### src/rtl/redmule_mx_pkg.sv
// Shared definitions for the MX encoder arbiter slice.
//   arb_state_e       : arbiter FSM states
//   MX_ELEM_W         : width of one encoded MX element
//   MX_EXP_W          : width of the E8M0 shared exponent
//   groups_per_block(): input beats that make up one MX block
package redmule_mx_pkg;

    typedef enum logic {
        IDLE = 1'b0,
        BUSY = 1'b1
    } arb_state_e;

    localparam int unsigned MX_ELEM_W = 8;
    localparam int unsigned MX_EXP_W  = 8;

    // One MX block holds DATA_W/MX_ELEM_W elements and each input beat
    // supplies num_lanes of them.
    function automatic int unsigned groups_per_block(input int unsigned data_w,
                                                     input int unsigned num_lanes);
        return data_w / MX_ELEM_W / num_lanes;
    endfunction

endpackage

### src/rtl/redmule_mx_tag_fifo.sv
// Small FIFO of requester IDs for blocks that are inside the encoder.
// The head is read combinationally so the output join adds no latency.
//   clk_i, rst_i        : clock, asynchronous active-high reset
//   push_i, push_data_i : write one ID
//   pop_i               : drop the head entry
//   head_o              : current head ID (valid when !empty_o)
//   full_o, empty_o     : occupancy flags from the registered count
module redmule_mx_tag_fifo #(
    parameter int unsigned ID_W  = 2,
    parameter int unsigned DEPTH = 2
) (
    input  logic            clk_i,
    input  logic            rst_i,
    input  logic            push_i,
    input  logic [ID_W-1:0] push_data_i,
    input  logic            pop_i,
    output logic [ID_W-1:0] head_o,
    output logic            full_o,
    output logic            empty_o
);

    localparam int unsigned PTR_W = (DEPTH > 1) ? $clog2(DEPTH) : 1;
    localparam int unsigned CNT_W = $clog2(DEPTH + 1);

    logic [ID_W-1:0]  mem [DEPTH];
    logic [PTR_W-1:0] wr_ptr_reg;
    logic [PTR_W-1:0] rd_ptr_reg;
    logic [CNT_W-1:0] count_reg;
    logic             push_ok;
    logic             pop_ok;

    assign full_o  = (count_reg == CNT_W'(DEPTH));
    assign empty_o = (count_reg == '0);
    assign head_o  = mem[rd_ptr_reg];

    // A push into a full FIFO is only safe when the head leaves in the
    // same cycle; the write then lands in the slot being vacated.
    assign push_ok = push_i && (!full_o || pop_i);
    assign pop_ok  = pop_i && !empty_o;

    always_ff @(posedge clk_i) begin
        if (push_ok) begin
            mem[wr_ptr_reg] <= push_data_i;
        end
    end

    always_ff @(posedge clk_i or posedge rst_i) begin
        if (rst_i) begin
            wr_ptr_reg <= '0;
            rd_ptr_reg <= '0;
            count_reg  <= '0;
        end else begin
            if (push_ok) begin
                wr_ptr_reg <= (wr_ptr_reg == PTR_W'(DEPTH - 1)) ? '0 : wr_ptr_reg + PTR_W'(1);
            end
            if (pop_ok) begin
                rd_ptr_reg <= (rd_ptr_reg == PTR_W'(DEPTH - 1)) ? '0 : rd_ptr_reg + PTR_W'(1);
            end
            case ({push_ok, pop_ok})
                2'b10:   count_reg <= count_reg + CNT_W'(1);
                2'b01:   count_reg <= count_reg - CNT_W'(1);
                default: count_reg <= count_reg;
            endcase
        end
    end

endmodule

### src/rtl/redmule_mx_enc_arbiter.sv
// Shares one MX encoder between NUM_REQ FP16 producers. A requester owns
// the encoder input for a whole MX block (GROUPS_PER_BLOCK beats); grants
// rotate round-robin. The requester ID of every granted block is queued
// and rejoined with the encoder's value/exponent outputs.
//   clk_i, rst_i                : clock, asynchronous active-high reset
//   req_valid_i/ready_o/data_i  : per-requester FP16 beat streams
//   enc_fp16_*                  : muxed beat stream into the encoder
//   enc_val_*, enc_exp_*        : encoder value and exponent outputs
//   mx_valid_o/ready_i          : joined output handshake
//   mx_val_data_o/exp_data_o/id_o : encoded block, exponent, source ID
module redmule_mx_enc_arbiter
    import redmule_mx_pkg::*;
#(
    parameter int unsigned NUM_REQ   = 4,
    parameter int unsigned NUM_LANES = 8,
    parameter int unsigned BITW      = 16,
    parameter int unsigned DATA_W    = 256,
    parameter int unsigned TAG_DEPTH = 2,
    localparam int unsigned GROUPS_PER_BLOCK = groups_per_block(DATA_W, NUM_LANES),
    localparam int unsigned ID_W             = (NUM_REQ > 1) ? $clog2(NUM_REQ) : 1
) (
    input  logic                           clk_i,
    input  logic                           rst_i,
    input  logic [NUM_REQ-1:0]             req_valid_i,
    output logic [NUM_REQ-1:0]             req_ready_o,
    input  logic [NUM_REQ*NUM_LANES*BITW-1:0] req_data_i,
    output logic                           enc_fp16_valid_o,
    input  logic                           enc_fp16_ready_i,
    output logic [NUM_LANES*BITW-1:0]      enc_fp16_data_o,
    input  logic                           enc_val_valid_i,
    output logic                           enc_val_ready_o,
    input  logic [DATA_W-1:0]              enc_val_data_i,
    input  logic                           enc_exp_valid_i,
    output logic                           enc_exp_ready_o,
    input  logic [MX_EXP_W-1:0]            enc_exp_data_i,
    output logic                           mx_valid_o,
    input  logic                           mx_ready_i,
    output logic [DATA_W-1:0]              mx_val_data_o,
    output logic [MX_EXP_W-1:0]            mx_exp_data_o,
    output logic [ID_W-1:0]                mx_id_o
);

    localparam int unsigned BEAT_W = NUM_LANES * BITW;
    localparam int unsigned CNT_W  = (GROUPS_PER_BLOCK > 1) ? $clog2(GROUPS_PER_BLOCK) : 1;

    arb_state_e        state_reg;
    logic [ID_W-1:0]   grant_reg;
    logic [ID_W-1:0]   rr_ptr_reg;
    logic [CNT_W-1:0]  beat_cnt_reg;

    logic [BEAT_W-1:0] req_beat [NUM_REQ];
    logic              busy;
    logic              in_hs;
    logic              last_beat;
    logic              out_avail;
    logic              fifo_full;
    logic              fifo_empty;
    logic              pick_found;
    logic [ID_W-1:0]   pick_id;
    logic [ID_W:0]     pick_cand;
    logic [ID_W-1:0]   rr_next;

    for (genvar gi = 0; gi < NUM_REQ; gi++) begin : g_req
        assign req_beat[gi]    = req_data_i[gi*BEAT_W +: BEAT_W];
        assign req_ready_o[gi] = busy && (grant_reg == ID_W'(gi)) && enc_fp16_ready_i;
    end

    assign busy             = (state_reg == BUSY);
    assign enc_fp16_valid_o = busy && req_valid_i[grant_reg];
    assign enc_fp16_data_o  = req_beat[grant_reg];
    assign in_hs            = enc_fp16_valid_o && enc_fp16_ready_i;
    assign last_beat        = in_hs && (beat_cnt_reg == CNT_W'(GROUPS_PER_BLOCK - 1));
    assign rr_next          = (grant_reg == ID_W'(NUM_REQ - 1)) ? '0 : grant_reg + ID_W'(1);

    // Round-robin search starting at rr_ptr_reg; the candidate index is
    // kept one bit wider so the wrap can be done by a single subtract.
    always_comb begin
        pick_found = 1'b0;
        pick_id    = rr_ptr_reg;
        pick_cand  = '0;
        for (int unsigned i = 0; i < NUM_REQ; i++) begin
            pick_cand = {1'b0, rr_ptr_reg} + (ID_W+1)'(i);
            if (pick_cand >= (ID_W+1)'(NUM_REQ)) begin
                pick_cand = pick_cand - (ID_W+1)'(NUM_REQ);
            end
            if (!pick_found && req_valid_i[pick_cand[ID_W-1:0]]) begin
                pick_found = 1'b1;
                pick_id    = pick_cand[ID_W-1:0];
            end
        end
    end

    always_ff @(posedge clk_i or posedge rst_i) begin
        if (rst_i) begin
            state_reg    <= IDLE;
            grant_reg    <= '0;
            rr_ptr_reg   <= '0;
            beat_cnt_reg <= '0;
        end else begin
            case (state_reg)
                IDLE: begin
                    // A grant needs a free tag slot so the block's ID can
                    // always be recorded when its last beat goes in.
                    if (pick_found && !fifo_full) begin
                        grant_reg    <= pick_id;
                        beat_cnt_reg <= '0;
                        state_reg    <= BUSY;
                    end
                end
                BUSY: begin
                    // The grant is held until the block is complete, even
                    // while the owner stalls.
                    if (last_beat) begin
                        rr_ptr_reg   <= rr_next;
                        beat_cnt_reg <= '0;
                        state_reg    <= IDLE;
                    end else if (in_hs) begin
                        beat_cnt_reg <= beat_cnt_reg + CNT_W'(1);
                    end
                end
                default: state_reg <= IDLE;
            endcase
        end
    end

    redmule_mx_tag_fifo #(
        .ID_W  (ID_W),
        .DEPTH (TAG_DEPTH)
    ) u_tag_fifo (
        .clk_i       (clk_i),
        .rst_i       (rst_i),
        .push_i      (last_beat),
        .push_data_i (grant_reg),
        .pop_i       (mx_valid_o && mx_ready_i),
        .head_o      (mx_id_o),
        .full_o      (fifo_full),
        .empty_o     (fifo_empty)
    );

    // The encoder expects its value and exponent readies together, so both
    // are released only once the joined output actually transfers.
    assign out_avail       = enc_val_valid_i && enc_exp_valid_i && !fifo_empty;
    assign mx_valid_o      = out_avail;
    assign enc_val_ready_o = mx_ready_i && out_avail;
    assign enc_exp_ready_o = mx_ready_i && out_avail;
    assign mx_val_data_o   = enc_val_data_i;
    assign mx_exp_data_o   = enc_exp_data_i;

    // Encoder output without a queued ID means a block nobody was granted.
    a_no_orphan_output: assert property (@(posedge clk_i) disable iff (rst_i)
        !((enc_val_valid_i || enc_exp_valid_i) && fifo_empty));

endmodule
### config.mk
export PLATFORM = asap7
export DESIGN_NAME = redmule_mx_enc_arbiter
export DESIGN_NICKNAME = d
export VERILOG_FILES = /design/src/rtl/redmule_mx_pkg.sv /design/src/rtl/redmule_mx_tag_fifo.sv /design/src/rtl/redmule_mx_enc_arbiter.sv
export SDC_FILE = /design/constraint.sdc
export NUM_CORES = 1
export LEC_CHECK = 0
export BUFFER_PORTS_ARGS = -buffer_cell BUFx2_ASAP7_75t_R
export CORE_AREA = 0.8 0.8 40.2 40.4
export CORNER = TC
export DETAILED_ROUTE_END_ITERATION = 10
export DIE_AREA = 0 0 41 41.2
export GPL_TIMING_DRIVEN = 1
export SLEW_MARGIN = 20
export SYNTH_ARGS = -nofsm -noshare
export SYNTH_HDL_FRONTEND = slang
export SYNTH_SLANG_ARGS = --single-unit
### constraint.sdc
# times in ps, capacitances in fF
create_clock -name clk_i -period 425 [get_ports clk_i]
set_input_delay 42.5 -clock clk_i [delete_from_list [all_inputs] [get_ports clk_i]]
set_output_delay 42.5 -clock clk_i [all_outputs]
set_load 1 [all_outputs]
[Word-level counts from Yosys, hierarchy flattened]
Memories as Yosys holds them, arrays and structs flattened.
Cells that the tools add are included.
Storage, ports and cells
  register bits after elaboration: 11
  bits in writable memories: 4
  memories: 1
  output and inout port bits: 402
  input port bits: 786
  logic and storage cells: 112
Memory list
  u_tag_fifo.mem: depth 2, width 2, rd ports 1, clocked after Yosys merged registers in 0, wr ports 1, line redmule_mx_tag_fifo.sv:25  | logic [ID_W-1:0] mem [DEPTH];
Cells by class
  add/sub/neg operators: 13
  magnitude comparators: 10
  bitwise logic cells: 2
  multiplexer cells: 38
  reduce and logical (&&, ||, !) cells: 32
  equal/unequal tests: 9
Operator list (count)
  $bmux W128 S2: 1
  $mux W128: 2
  $mux W2: 12
  $logic_and A1 B1 Y1: 20
  $lt A2 B3 Y1 const B: 5
  $mux W1: 15
  $ge A3 B3 Y1 const B: 4
  $bmux W1 S2: 5
  $eq A2 B2 Y1 const B: 5
  $sub A2 B1 Y2 const B: 5
  $pmux W2 S2: 2
  $add A2 B1 Y2 const B: 3
  $add A2 B2 Y3 const B: 2
  $reduce_and A2 Y1: 3
  $logic_not A1 Y1: 5
  $eq A2 B1 Y1 const B: 2
  $logic_not A2 Y1: 2
  $add A2 B1 Y3 const B: 1
  $ge A2 B3 Y1 const B: 1
  $ne A3 B1 Y1 const B: 1
  $not A2 Y3: 1
  $add A1 B1 Y1 const B: 2
  $ne A2 B2 Y1 const B: 1
  $pmux W1 S2: 1
  3 further kinds: 3

[Logic depth before layout (Yosys ltp)]
Gate-level depths: netlist of run 1.
  depth after elaboration: 17
  mapped depth: 8
  gate-level depth less buffers: 5

[Hierarchy]
Synthesis of run 1 repeated with hierarchy kept, for this count alone.
Second synthesis, totals
  cells, all modules: 1240
  area, all modules: 109.612 µm²
By module, submodules not included
  redmule_mx_enc_arbiter: cells each 1190, area each 103.168 µm², times used 1
  redmule_mx_tag_fifo: cells each 50, area each 6.444 µm², times used 1

[Worst setup path before layout of run 1]
OpenSTA, ideal clock, no wires.
  kind: register -> output
  start point: register grant_reg[1]
  end point: output port enc_fp16_data_o[83]
  arrival time: 256.5 ps
  cell stages (with the launch flop): 8
  buffers on the path: 3
  required time: 382.5 ps
  setup slack: 126.0 ps
  cells stage by stage: DFFASRHQNx1 -> BUFx2 -> BUFx2 -> BUFx2 -> AND2x2 -> AO21x1 -> OR2x2 -> OA21x2
On the way
  longest elaborated chain between the ends: 4
Ends and longest elaborated chain
  from (decl): line redmule_mx_enc_arbiter.sv:47  | logic [ID_W-1:0] grant_reg;
  from (signal assigned): line redmule_mx_enc_arbiter.sv:105  | grant_reg <= pick_id;
  $not A2 Y3 (not written as such): line redmule_mx_enc_arbiter.sv:70  | assign enc_fp16_data_o = req_beat[grant_reg];
  $bmux W128 S2: line redmule_mx_enc_arbiter.sv:70
  $mux W128 (not written as such) (2 in a row): line redmule_mx_enc_arbiter.sv:70
  to (decl): line redmule_mx_enc_arbiter.sv:29  | output logic [NUM_LANES*BITW-1:0] enc_fp16_data_o,
Every way passes these cells. The select of a mux whose other input is x is not followed.

[Final worst setup path of run 1]
  start point: register grant_reg[1]
  end point: output port enc_fp16_data_o[87]
The elaborated chain is that of the path after synthesis.

==> flow_summary.ini, run 1 <==
[place]
io_buffers = 659
gp_congestion = 0.6315
dpl_worst_slack_ps = 82.23
hpwl_um = 9871

[final_layout]
nets = 2360
fillCellCount = 6156
largest-register = u_tag_fifo.mem
area_growth_pct = 34.16
largest_reg_flops = 4
antenna_cells = 0
drive_above_1_share_pct = 78.00

[routing]
m4_length_um = 1784
wl_m2_um = 3431
route.m3.wl_um = 3924
drc = 0
drtIter0Drc = 212
vias_per_cell = 6.629
dr.pass1.iters = 4
wl_per_cell_um = 5.559
wl_um = 10780
routed-via-count = 12850
ant_nets = 0

[critical_path]
r2r_slack_ps = 126
end_kind = output pin
reg2reg_from = grant_reg[1]
crit_buf_inv = 3
worstRegToRegCells = 8
required_ps = 383
crit_type = register to output pin
crit_fanout = 72
r2r_end = u_tag_fifo.mem[1][1]
critPathArrivalTime_ps = 369
crit_family = buffers and inverters
cp-start-kind = register
max_stage_delay_ps = 71
path_cells = INVx4 -> BUFx10 -> AO21x1 -> OR2x2 -> OA21x2 -> BUFx2
cpMaxStageDelayCell = DFFASRHQNx1

[die]
start_util_pct = 7.009
die_h_um = 41.20
rows = 146
core_area_um2 = 1552
io_pins = 1188
dieArea_um2 = 1689
die_w_um = 41

[flow_run]
drv_cap = 0

[power]
p_comb_share_pct = 93.3
p_sw_mw = 0.8598
pwr_density_cell_nw_per_um2 = 13760
switching_share_pct = 42.81
total_power_mw = 2.009
leakage_nw = 131.2
ir_drop_mv = 4.176
p_clk_share_pct = 2.0
internal_power_mw = 1.149
pwr-share-seq_pct = 4.7

[sta]
skew_ps = 1.459
report.final.slew_viol_count = 0
period_share_pct = 96.78
rsz0062_at_grt = false
timing.fmax_mhz = 2431
post-route-min-period_ps = 411.3
slew_headroom_pct = 43.29
tightest_slew_ps = 181.5
setup_viol = 0
fin_tns_setup_ps = 0
fin_ws_ps = 13.69
final_hold_viol_count = 0

[synth]
yosys.area.top_type_share_pct = 23.59
netlist_instances = 1229
synthTopCellsByCount = BUFx2 (352), AND2x2 (260), AO21x1 (260), OA21x2 (139), OR2x2 (129)
synthTopCellsByArea = BUFx2 (24%), AND2x2 (21%), AO21x1 (21%)
synth_most_common_cell = BUFx2
syn_avg_cell_area_um2 = 0.08850
synth_seq_cells = 15
synth_area_leader_cell = BUFx2
yosysSeqAreaShare_pct = 4.906
synth_cell_types = 27
synth_warnings = 1
synthesis.area_um2 = 108.8
async_flop_share_pct = 73.33
synth_top_flop_cell = DFFASRHQNx1

[clocking]
numCtsBuffers = 3
clkTransAtPathRegs_ps = 13
cts_root_buffer = BUFx8
post-cts-setup-buffer-count = 0
numClockSinks = 15
clk_latency_ps = 45
htreeDepth = 1
cts_resized = 0
cts.hold.buffers_added = 0
cts_buffer_depth = 2
cts_tree = done

[hold_path]
hold_class = primary input to async pin

[global_route]
overflow = 0
grt.total_usage_pct = 7.272
grt_pass1_vias = 12030
grt_max_degree = 88
grt_pass1_wl_um = 12790

[run_status]
status = completed
## power by group through the flow
stage	Combinational, mW	Clock (mW)	Sequential (mW)
3_5_place_dp	1.88	0	0.0948
5_1_grt	1.97	0.0424	0.0952
4_1_cts	1.89	0.0411	0.0937
6_report	1.87	0.0406	0.0939
2_1_floorplan	1.36	0	0.0894
3_3_place_gp	1.88	0	0.0943
## how the worst max path moves through the flow
stage,from,end,slack [ps],depth (start not counted)
global placement,grant_reg[1],enc_fp16_data_o[124],85,7
detailed placement,grant_reg[1],enc_fp16_data_o[124],82,7
finish,grant_reg[1],enc_fp16_data_o[87],14,6
global route,grant_reg[1],enc_fp16_data_o[124],6,7
CTS,grant_reg[1],enc_fp16_data_o[124],31,7
floorplan,grant_reg[1],enc_fp16_data_o[83],126,7
## placed cells by master (no fill, tap or decap), drive strengths merged, types with 2 or more instances in the layout
cell       Yosys  final
AND2         260    260
AND3           9      9
AO21         260    260
AO22           2      2
AO32           2      2
AOI21          5      5
BUF          355    689
DFFASRHQN     11     11
DFFHQN         4      4
INV           18     18
NAND2         11     11
NOR2           4      4
NOR3           2      2
OA21         139    139
OA211          4      4
OR2          129    129
OR4            6      6
TIEHI          1     11
XOR2           2      2
## area by class of cell
| class | count | area, µm² | area share, % |
|---|---|---|---|
| Multi-Input combinational cell | 840 | 76.52 | 52.44 |
| Tie cell | 11 | 0.4811 | 0.3297 |
| Tap cell | 366 | 10.67 | 7.314 |
| Timing Repair Buffer | 685 | 51.42 | 35.24 |
| Sequential cell | 15 | 5.336 | 3.657 |
| Clock buffer | 4 | 0.5978 | 0.4097 |
| Inverter | 18 | 0.8894 | 0.6095 |
## worst reg2reg max path, stage by stage, from the launching register on
cell and delay [ps]:
DFFASRHQNx1 71, BUFx6f 32, NAND2x1 11, OA211x2 39, OR3x1 35, BUFx6f 24
BUFx3 25, OR4x1 38, OA21x2 20
## stage by stage
step	hold slack (ps)	cells	util (%)	cell area (µm²)
floorplan	44.10	1239	-	109.2
global placement	67.86	1934	9.344	145.0
detailed placement	68.92	1934	9.344	145.0
CTS	20.37	1938	9.382	145.6
global route	25.08	1939	9.403	145.9
finish	21.62	1939	9.403	145.9
## kinds of logic (layout without fill, tap and decap cells)
kind of cell    Yosys count  after routing  synth area share (%)
compound gates          415            415                 35.75
xor+xnor                  3              3                0.4424
buf+inv                 373            707                 24.71
flops                    15             15                 4.906
other cells               1             11               0.04021
simple gates            422            422                 34.16
## routing by layer
| layer | track usage [%] | vias to the layer above | part of all wire (%) |
|---|---|---|---|
| M1 | - | 4441 | - |
| M2 | 12.85 | 6227 | 32 |
| M3 | 11.65 | 1197 | 36 |
| M4 | 5.867 | 795 | 17 |
| M5 | 5.350 | 182 | 13 |
| M6 | 1.441 | 12 | 2.0 |
| M7 | 0.08477 | - | 0.15 |
No activity file was read; power rests on OpenSTA's default activity.
==> run 2: changes to the inputs <==
Settings changed: CTS_BUF_LIST set to BUFx8_ASAP7_75t_R, PLACE_DENSITY_LB_ADDON set to 0.1.
==> run 2 against run 1 <==
Via count shrank 4.9%; sequential power is essentially flat; die area is the same; clock-buffer cell count shrank 1; non-clock buffer count shrank 2; wire length shrank 30%; utilization is essentially flat; power grew 0.84%; critical endpoint is now enc_fp16_data_o[1]; largest cell class unchanged; highest routed layer unchanged.
==> flow_summary.ini, run 2 (synthesis results as in run 1) <==
[global_route]
overflow = 0
grt_pass1_wl_um = 9566
grt_pass1_vias = 11890
grt_max_degree = 81
grt.total_usage_pct = 4.971

[die]
rows = 146
die_h_um = 41.20
start_util_pct = 7.009
core_area_um2 = 1552
dieArea_um2 = 1689
io_pins = 1188
die_w_um = 41

[critical_path]
r2r_slack_ps = 72
crit_type = register to output pin
crit_fanout = 63
required_ps = 383
critPathArrivalTime_ps = 359
end_kind = output pin
cp-start-kind = register

[routing]
dr.pass1.iters = 3
wl_m2_um = 2652
vias_per_cell = 6.308
routed-via-count = 12230
ant_nets = 0
wl_um = 7580
m4_length_um = 1129
wl_per_cell_um = 3.911
route.m3.wl_um = 2511
drtIter0Drc = 121
drc = 0

[place]
io_buffers = 659
hpwl_um = 6394
dpl_worst_slack_ps = 30.45
gp_congestion = 0.5960
dp.cells = 1928

[run_status]
status = completed

[power]
ir_drop_mv = 4.227
pwr_density_cell_nw_per_um2 = 13840
leakage_nw = 131.5
total_power_mw = 2.025

[final_layout]
fillCellCount = 6340
largest-register = u_tag_fifo.mem
largest_reg_flops = 4
nets = 2359
layout_commonest_cell = BUFx2
drive_above_1_share_pct = 77.93
layout_common_cells = BUFx2 (659), AO21x1 (260), AND2x2 (260)
final_cells = 1938
area_growth_pct = 34.58
antenna_cells = 0

[sta]
final_hold_viol_count = 0
report.final.slew_viol_count = 0
tightest_slew_ps = 206.8
fin_tns_setup_ps = 0
rsz0062_at_grt = false
period_share_pct = 94.49
slew_headroom_pct = 35.38
setup_viol = 0
skew_ps = 1.238
timing.fmax_mhz = 2490
post-route-min-period_ps = 401.6
fin_ws_ps = 23.41

[clocking]
cts.hold.buffers_added = 0
htreeDepth = 1
cts_tree = done
cts_buffer_depth = 2
numCtsBuffers = 3
cts_root_buffer = BUFx8
clk_latency_ps = 44
clkTransAtPathRegs_ps = 13
numClockSinks = 15

[hold_path]
hold_class = primary input to async pin

[flow_run]
drv_cap = 0
run 2: cell types whose count changed in the layout (fill, tap and decap cells not counted), sizes merged:
cell,delta
BUF,-3
INV,+2
run 2: repair_timing:
item,in CTS,in global routing
resized for setup,7,15
pin swaps,0,4
setup endpoints to repair,24,89
gates cloned,0,3
setup buffers,0,3
run 2: worst paths after layout:
kind / depth (start not counted) / end / startpoint
setup / recovery: 7 / enc_fp16_data_o[1] / grant_reg[1]
hold / removal: 2 / beat_cnt_reg[1] / rst_i
setup reg to reg: 5 / u_tag_fifo.count_reg[0] / grant_reg[0]
hold reg to reg: 2 / u_tag_fifo.mem[1][1] / u_tag_fifo.mem[1][1]
max in group asynchronous: 2 / rr_ptr_reg[1] / rst_i
min in group clk_i: 3 / grant_reg[1] / req_valid_i[1]
run 2: final cells by class:
type / count / area, µm² / area share (%)
Multi-Input combinational cell: 840 / 76.52 / 52.27
Timing Repair Buffer: 683 / 51.69 / 35.31
Tap cell: 366 / 10.67 / 7.291
Sequential cell: 15 / 5.336 / 3.645
Inverter: 18 / 1.006 / 0.6873
Clock buffer: 3 / 0.5249 / 0.3586
Tie cell: 11 / 0.4811 / 0.3287
Timing Repair inverter: 1 / 0.1166 / 0.07968
Clock inverter: 1 / 0.04374 / 0.02988
run 2: metrics by stage:
| stage | util [%] | area [µm²] | hold WS [ps] |
|---|---|---|---|
| CTS | 9.364 | 145.3 | 23.79 |
| floorplan | - | 109.2 | 44.10 |
| global placement | 9.320 | 144.6 | 68.93 |
| finish | 9.433 | 146.4 | 20.78 |
| global route | 9.433 | 146.4 | 25.66 |
| detailed placement | 9.320 | 144.6 | 68.00 |
run 2: routing by layer:
layer  GRT usage [%]  up-vias  part of all wire, %
M7                 0        -                0.013
M6             1.218       14                  2.3
M5             4.067      180                   15
M4             3.616      833                   15
M3             7.242      988                   33
M2             9.550     5771                   35
M1                 -     4439                    -
run 2: worst max-delay path, stage by stage (launching register included):
cell,delay [ps]
DFFASRHQNx1,73
BUFx12,39
INVx13,15
BUFx24,31
AO21x1,42
OR2x2,23
OA21x2,19
BUFx2,21
run 2: report_power, final:
part / leakage (nW) / internal, mW / switching, mW
sequential: 2.87 / 0.0705 / 0.0232
combinational: 128 / 1.07 / 0.826
clock: 0.742 / 0.0244 / 0.0149
total: 132 / 1.16 / 0.864
==> run 3: changes to the inputs <==
Clock period 425 ps to 328 ps, I/O delays scaled along.
==> run 3 against run 2 <==
The run now ends with negative setup slack unresolved; die area unchanged; sequential power up 29%; critical path depth up 3; worst setup slack worse by 58 ps; register-to-register slack worse by 60 ps; utilization up 1.8 points.
==> flow_summary.ini, run 3 (synthesis results as in run 1) <==
[run_status]
status = finished, violations left
violations = negative setup slack

[clocking]
clkTransAtPathRegs_ps = 15
numCtsBuffers = 3
cts.hold.buffers_added = 0
cts_tree = done
clk_latency_ps = 44
numClockSinks = 15
htreeDepth = 1
cts_root_buffer = BUFx8
cts_buffer_depth = 2

[final_layout]
multi_input_area_um2 = 81.41
fillCellCount = 6393
antenna_cells = 0
fin_area_um2 = 174.9
area_growth_pct = 60.79
largest_reg_flops = 4
register_area_um2 = 5.336
final_core_util_pct = 11.27
layout_commonest_cell = BUFx2
layout_common_cells = BUFx2 (541), AO21x1 (255), AND2x2 (180)
nets = 2463
drive_above_1_share_pct = 79.71
final_cells = 2042
largest-register = u_tag_fifo.mem

[place]
gp_congestion = 0.5874
hpwl_um = 6456
io_buffers = 659
placed_area_um2 = 146.7
dp.cells = 1948
dpl_worst_slack_ps = -1.290

[die]
dieArea_um2 = 1689
start_util_pct = 7.009
die_h_um = 41.20
die_w_um = 41
io_pins = 1188
core_area_um2 = 1552
rows = 146

[sta]
fin_tns_setup_ps = -2252
setup_viol = 128
whs_ps = 10.01
slew_headroom_pct = 37.08
skew_ps = 1.790
fin_ws_ps = -34.31
rsz0062_at_grt = true
report.final.slew_viol_count = 0
final_hold_viol_count = 0
period_share_pct = 110.5
timing.fmax_mhz = 2760
post-route-min-period_ps = 362.3
tightest_slew_ps = 201.3

[critical_path]
cpMaxStageDelayCell = DFFASRHQNx1
crit_type = register to output pin
crit_fanout = 5
cp_common_cell = BUFx12f
max_stage_delay_ps = 69
required_ps = 295
cp-start-kind = register
path_cells = BUFx6f -> INVx8 -> BUFx12f -> BUFx6f -> BUFx12f -> BUFx12f -> AO21x1 -> OR2x2 -> OA21x2 -> BUFx2
end_kind = output pin
critPathArrivalTime_ps = 330

[routing]
dr.pass1.iters = 4
drtIter0Drc = 98
wl_m2_um = 2971
route.m3.wl_um = 2905
routed-via-count = 12920
ant_nets = 0
wl_um = 8224
vias_per_cell = 6.328
wl_per_cell_um = 4.027
drc = 0
m4_length_um = 1099

[power]
ir_drop_mv = 2.999
switching_share_pct = 37.82
leakage_nw = 180.9
pwr-share-seq_pct = 3.3
total_power_mw = 3.609
p_comb_share_pct = 95.2
p_sw_mw = 1.365
pwr_density_cell_nw_per_um2 = 20630
p_clk_share_pct = 1.5
internal_power_mw = 2.243

[global_route]
busiest_layer = M2
grt_util_m3_pct = 8.362
grt_max_degree = 72
grt.total_usage_pct = 5.398
grt_pass1_vias = 12650
grt_pass1_wl_um = 10250
use_m2_pct = 10.67
use_m4_pct = 3.507
overflow = 0

[flow_run]
drv_cap = 0

[hold_path]
hold_class = primary input to async pin
## run 3: cell count changes in the layout (fill, tap and decap cells not counted), sizes merged
cell,before,now
OR3,1,2
BUF,686,790
INV,20,19
## run 3: worst max-delay path: cells and delay by family, from the launching register on
kind,cells,cell delay [ps]
DFF,1,69
AOI/OAI and AO/OA,2,41
buffers and inverters,7,138
and+or+nand+nor,1,28
## run 3: routing by layer
layer / up-vias / share of wire [%]
M6: 16 / 2.1
M2: 6255 / 36
M3: 993 / 35
M5: 172 / 13
M7: - / 0.012
M1: 4649 / -
M4: 837 / 13
## run 3: final timing paths
kind	from	cells after the start	slack, ps	to
setup / recovery	grant_reg[1]	10	-34	enc_fp16_data_o[98]
hold / removal	rst_i	2	10	beat_cnt_reg[1]
setup reg to reg	grant_reg[1]	8	11	u_tag_fifo.mem[1][0]
hold reg to reg	u_tag_fifo.mem[0][1]	2	69	u_tag_fifo.mem[0][1]
max in group asynchronous	rst_i	2	295	u_tag_fifo.count_reg[0]
min in group clk_i	req_valid_i[1]	3	31	grant_reg[1]
## run 3: final cells by class
type | instances | share of cell area [%]
repair buffers | 787 | 43.15
multi-input cells | 841 | 46.55
well taps | 366 | 6.103
clock buffers | 3 | 0.3001
flip-flops and latches | 15 | 3.051
clock inverters | 1 | 0.03335
inverters | 18 | 0.5336
tie cells | 11 | 0.2751
## run 3: power by group through the flow
| stage | sequential (mW) | combinational, mW | clock, mW |
|---|---|---|---|
| after floorplan | 0.116 | 1.77 | 0 |
| after global placement | 0.124 | 2.55 | 0 |
| after detailed placement | 0.124 | 2.54 | 0 |
| after CTS | 0.122 | 3.24 | 0.0538 |
| after global routing | 0.123 | 3.64 | 0.0553 |
| final | 0.121 | 3.44 | 0.0526 |
## run 3: repair_timing
action | in CTS | in global routing
endpoints found under the setup margin | 126 | 139
setup buffers | 26 | 21
pin swaps | 69 | 70
gates resized for setup | 298 | 134
cloned | 35 | 13
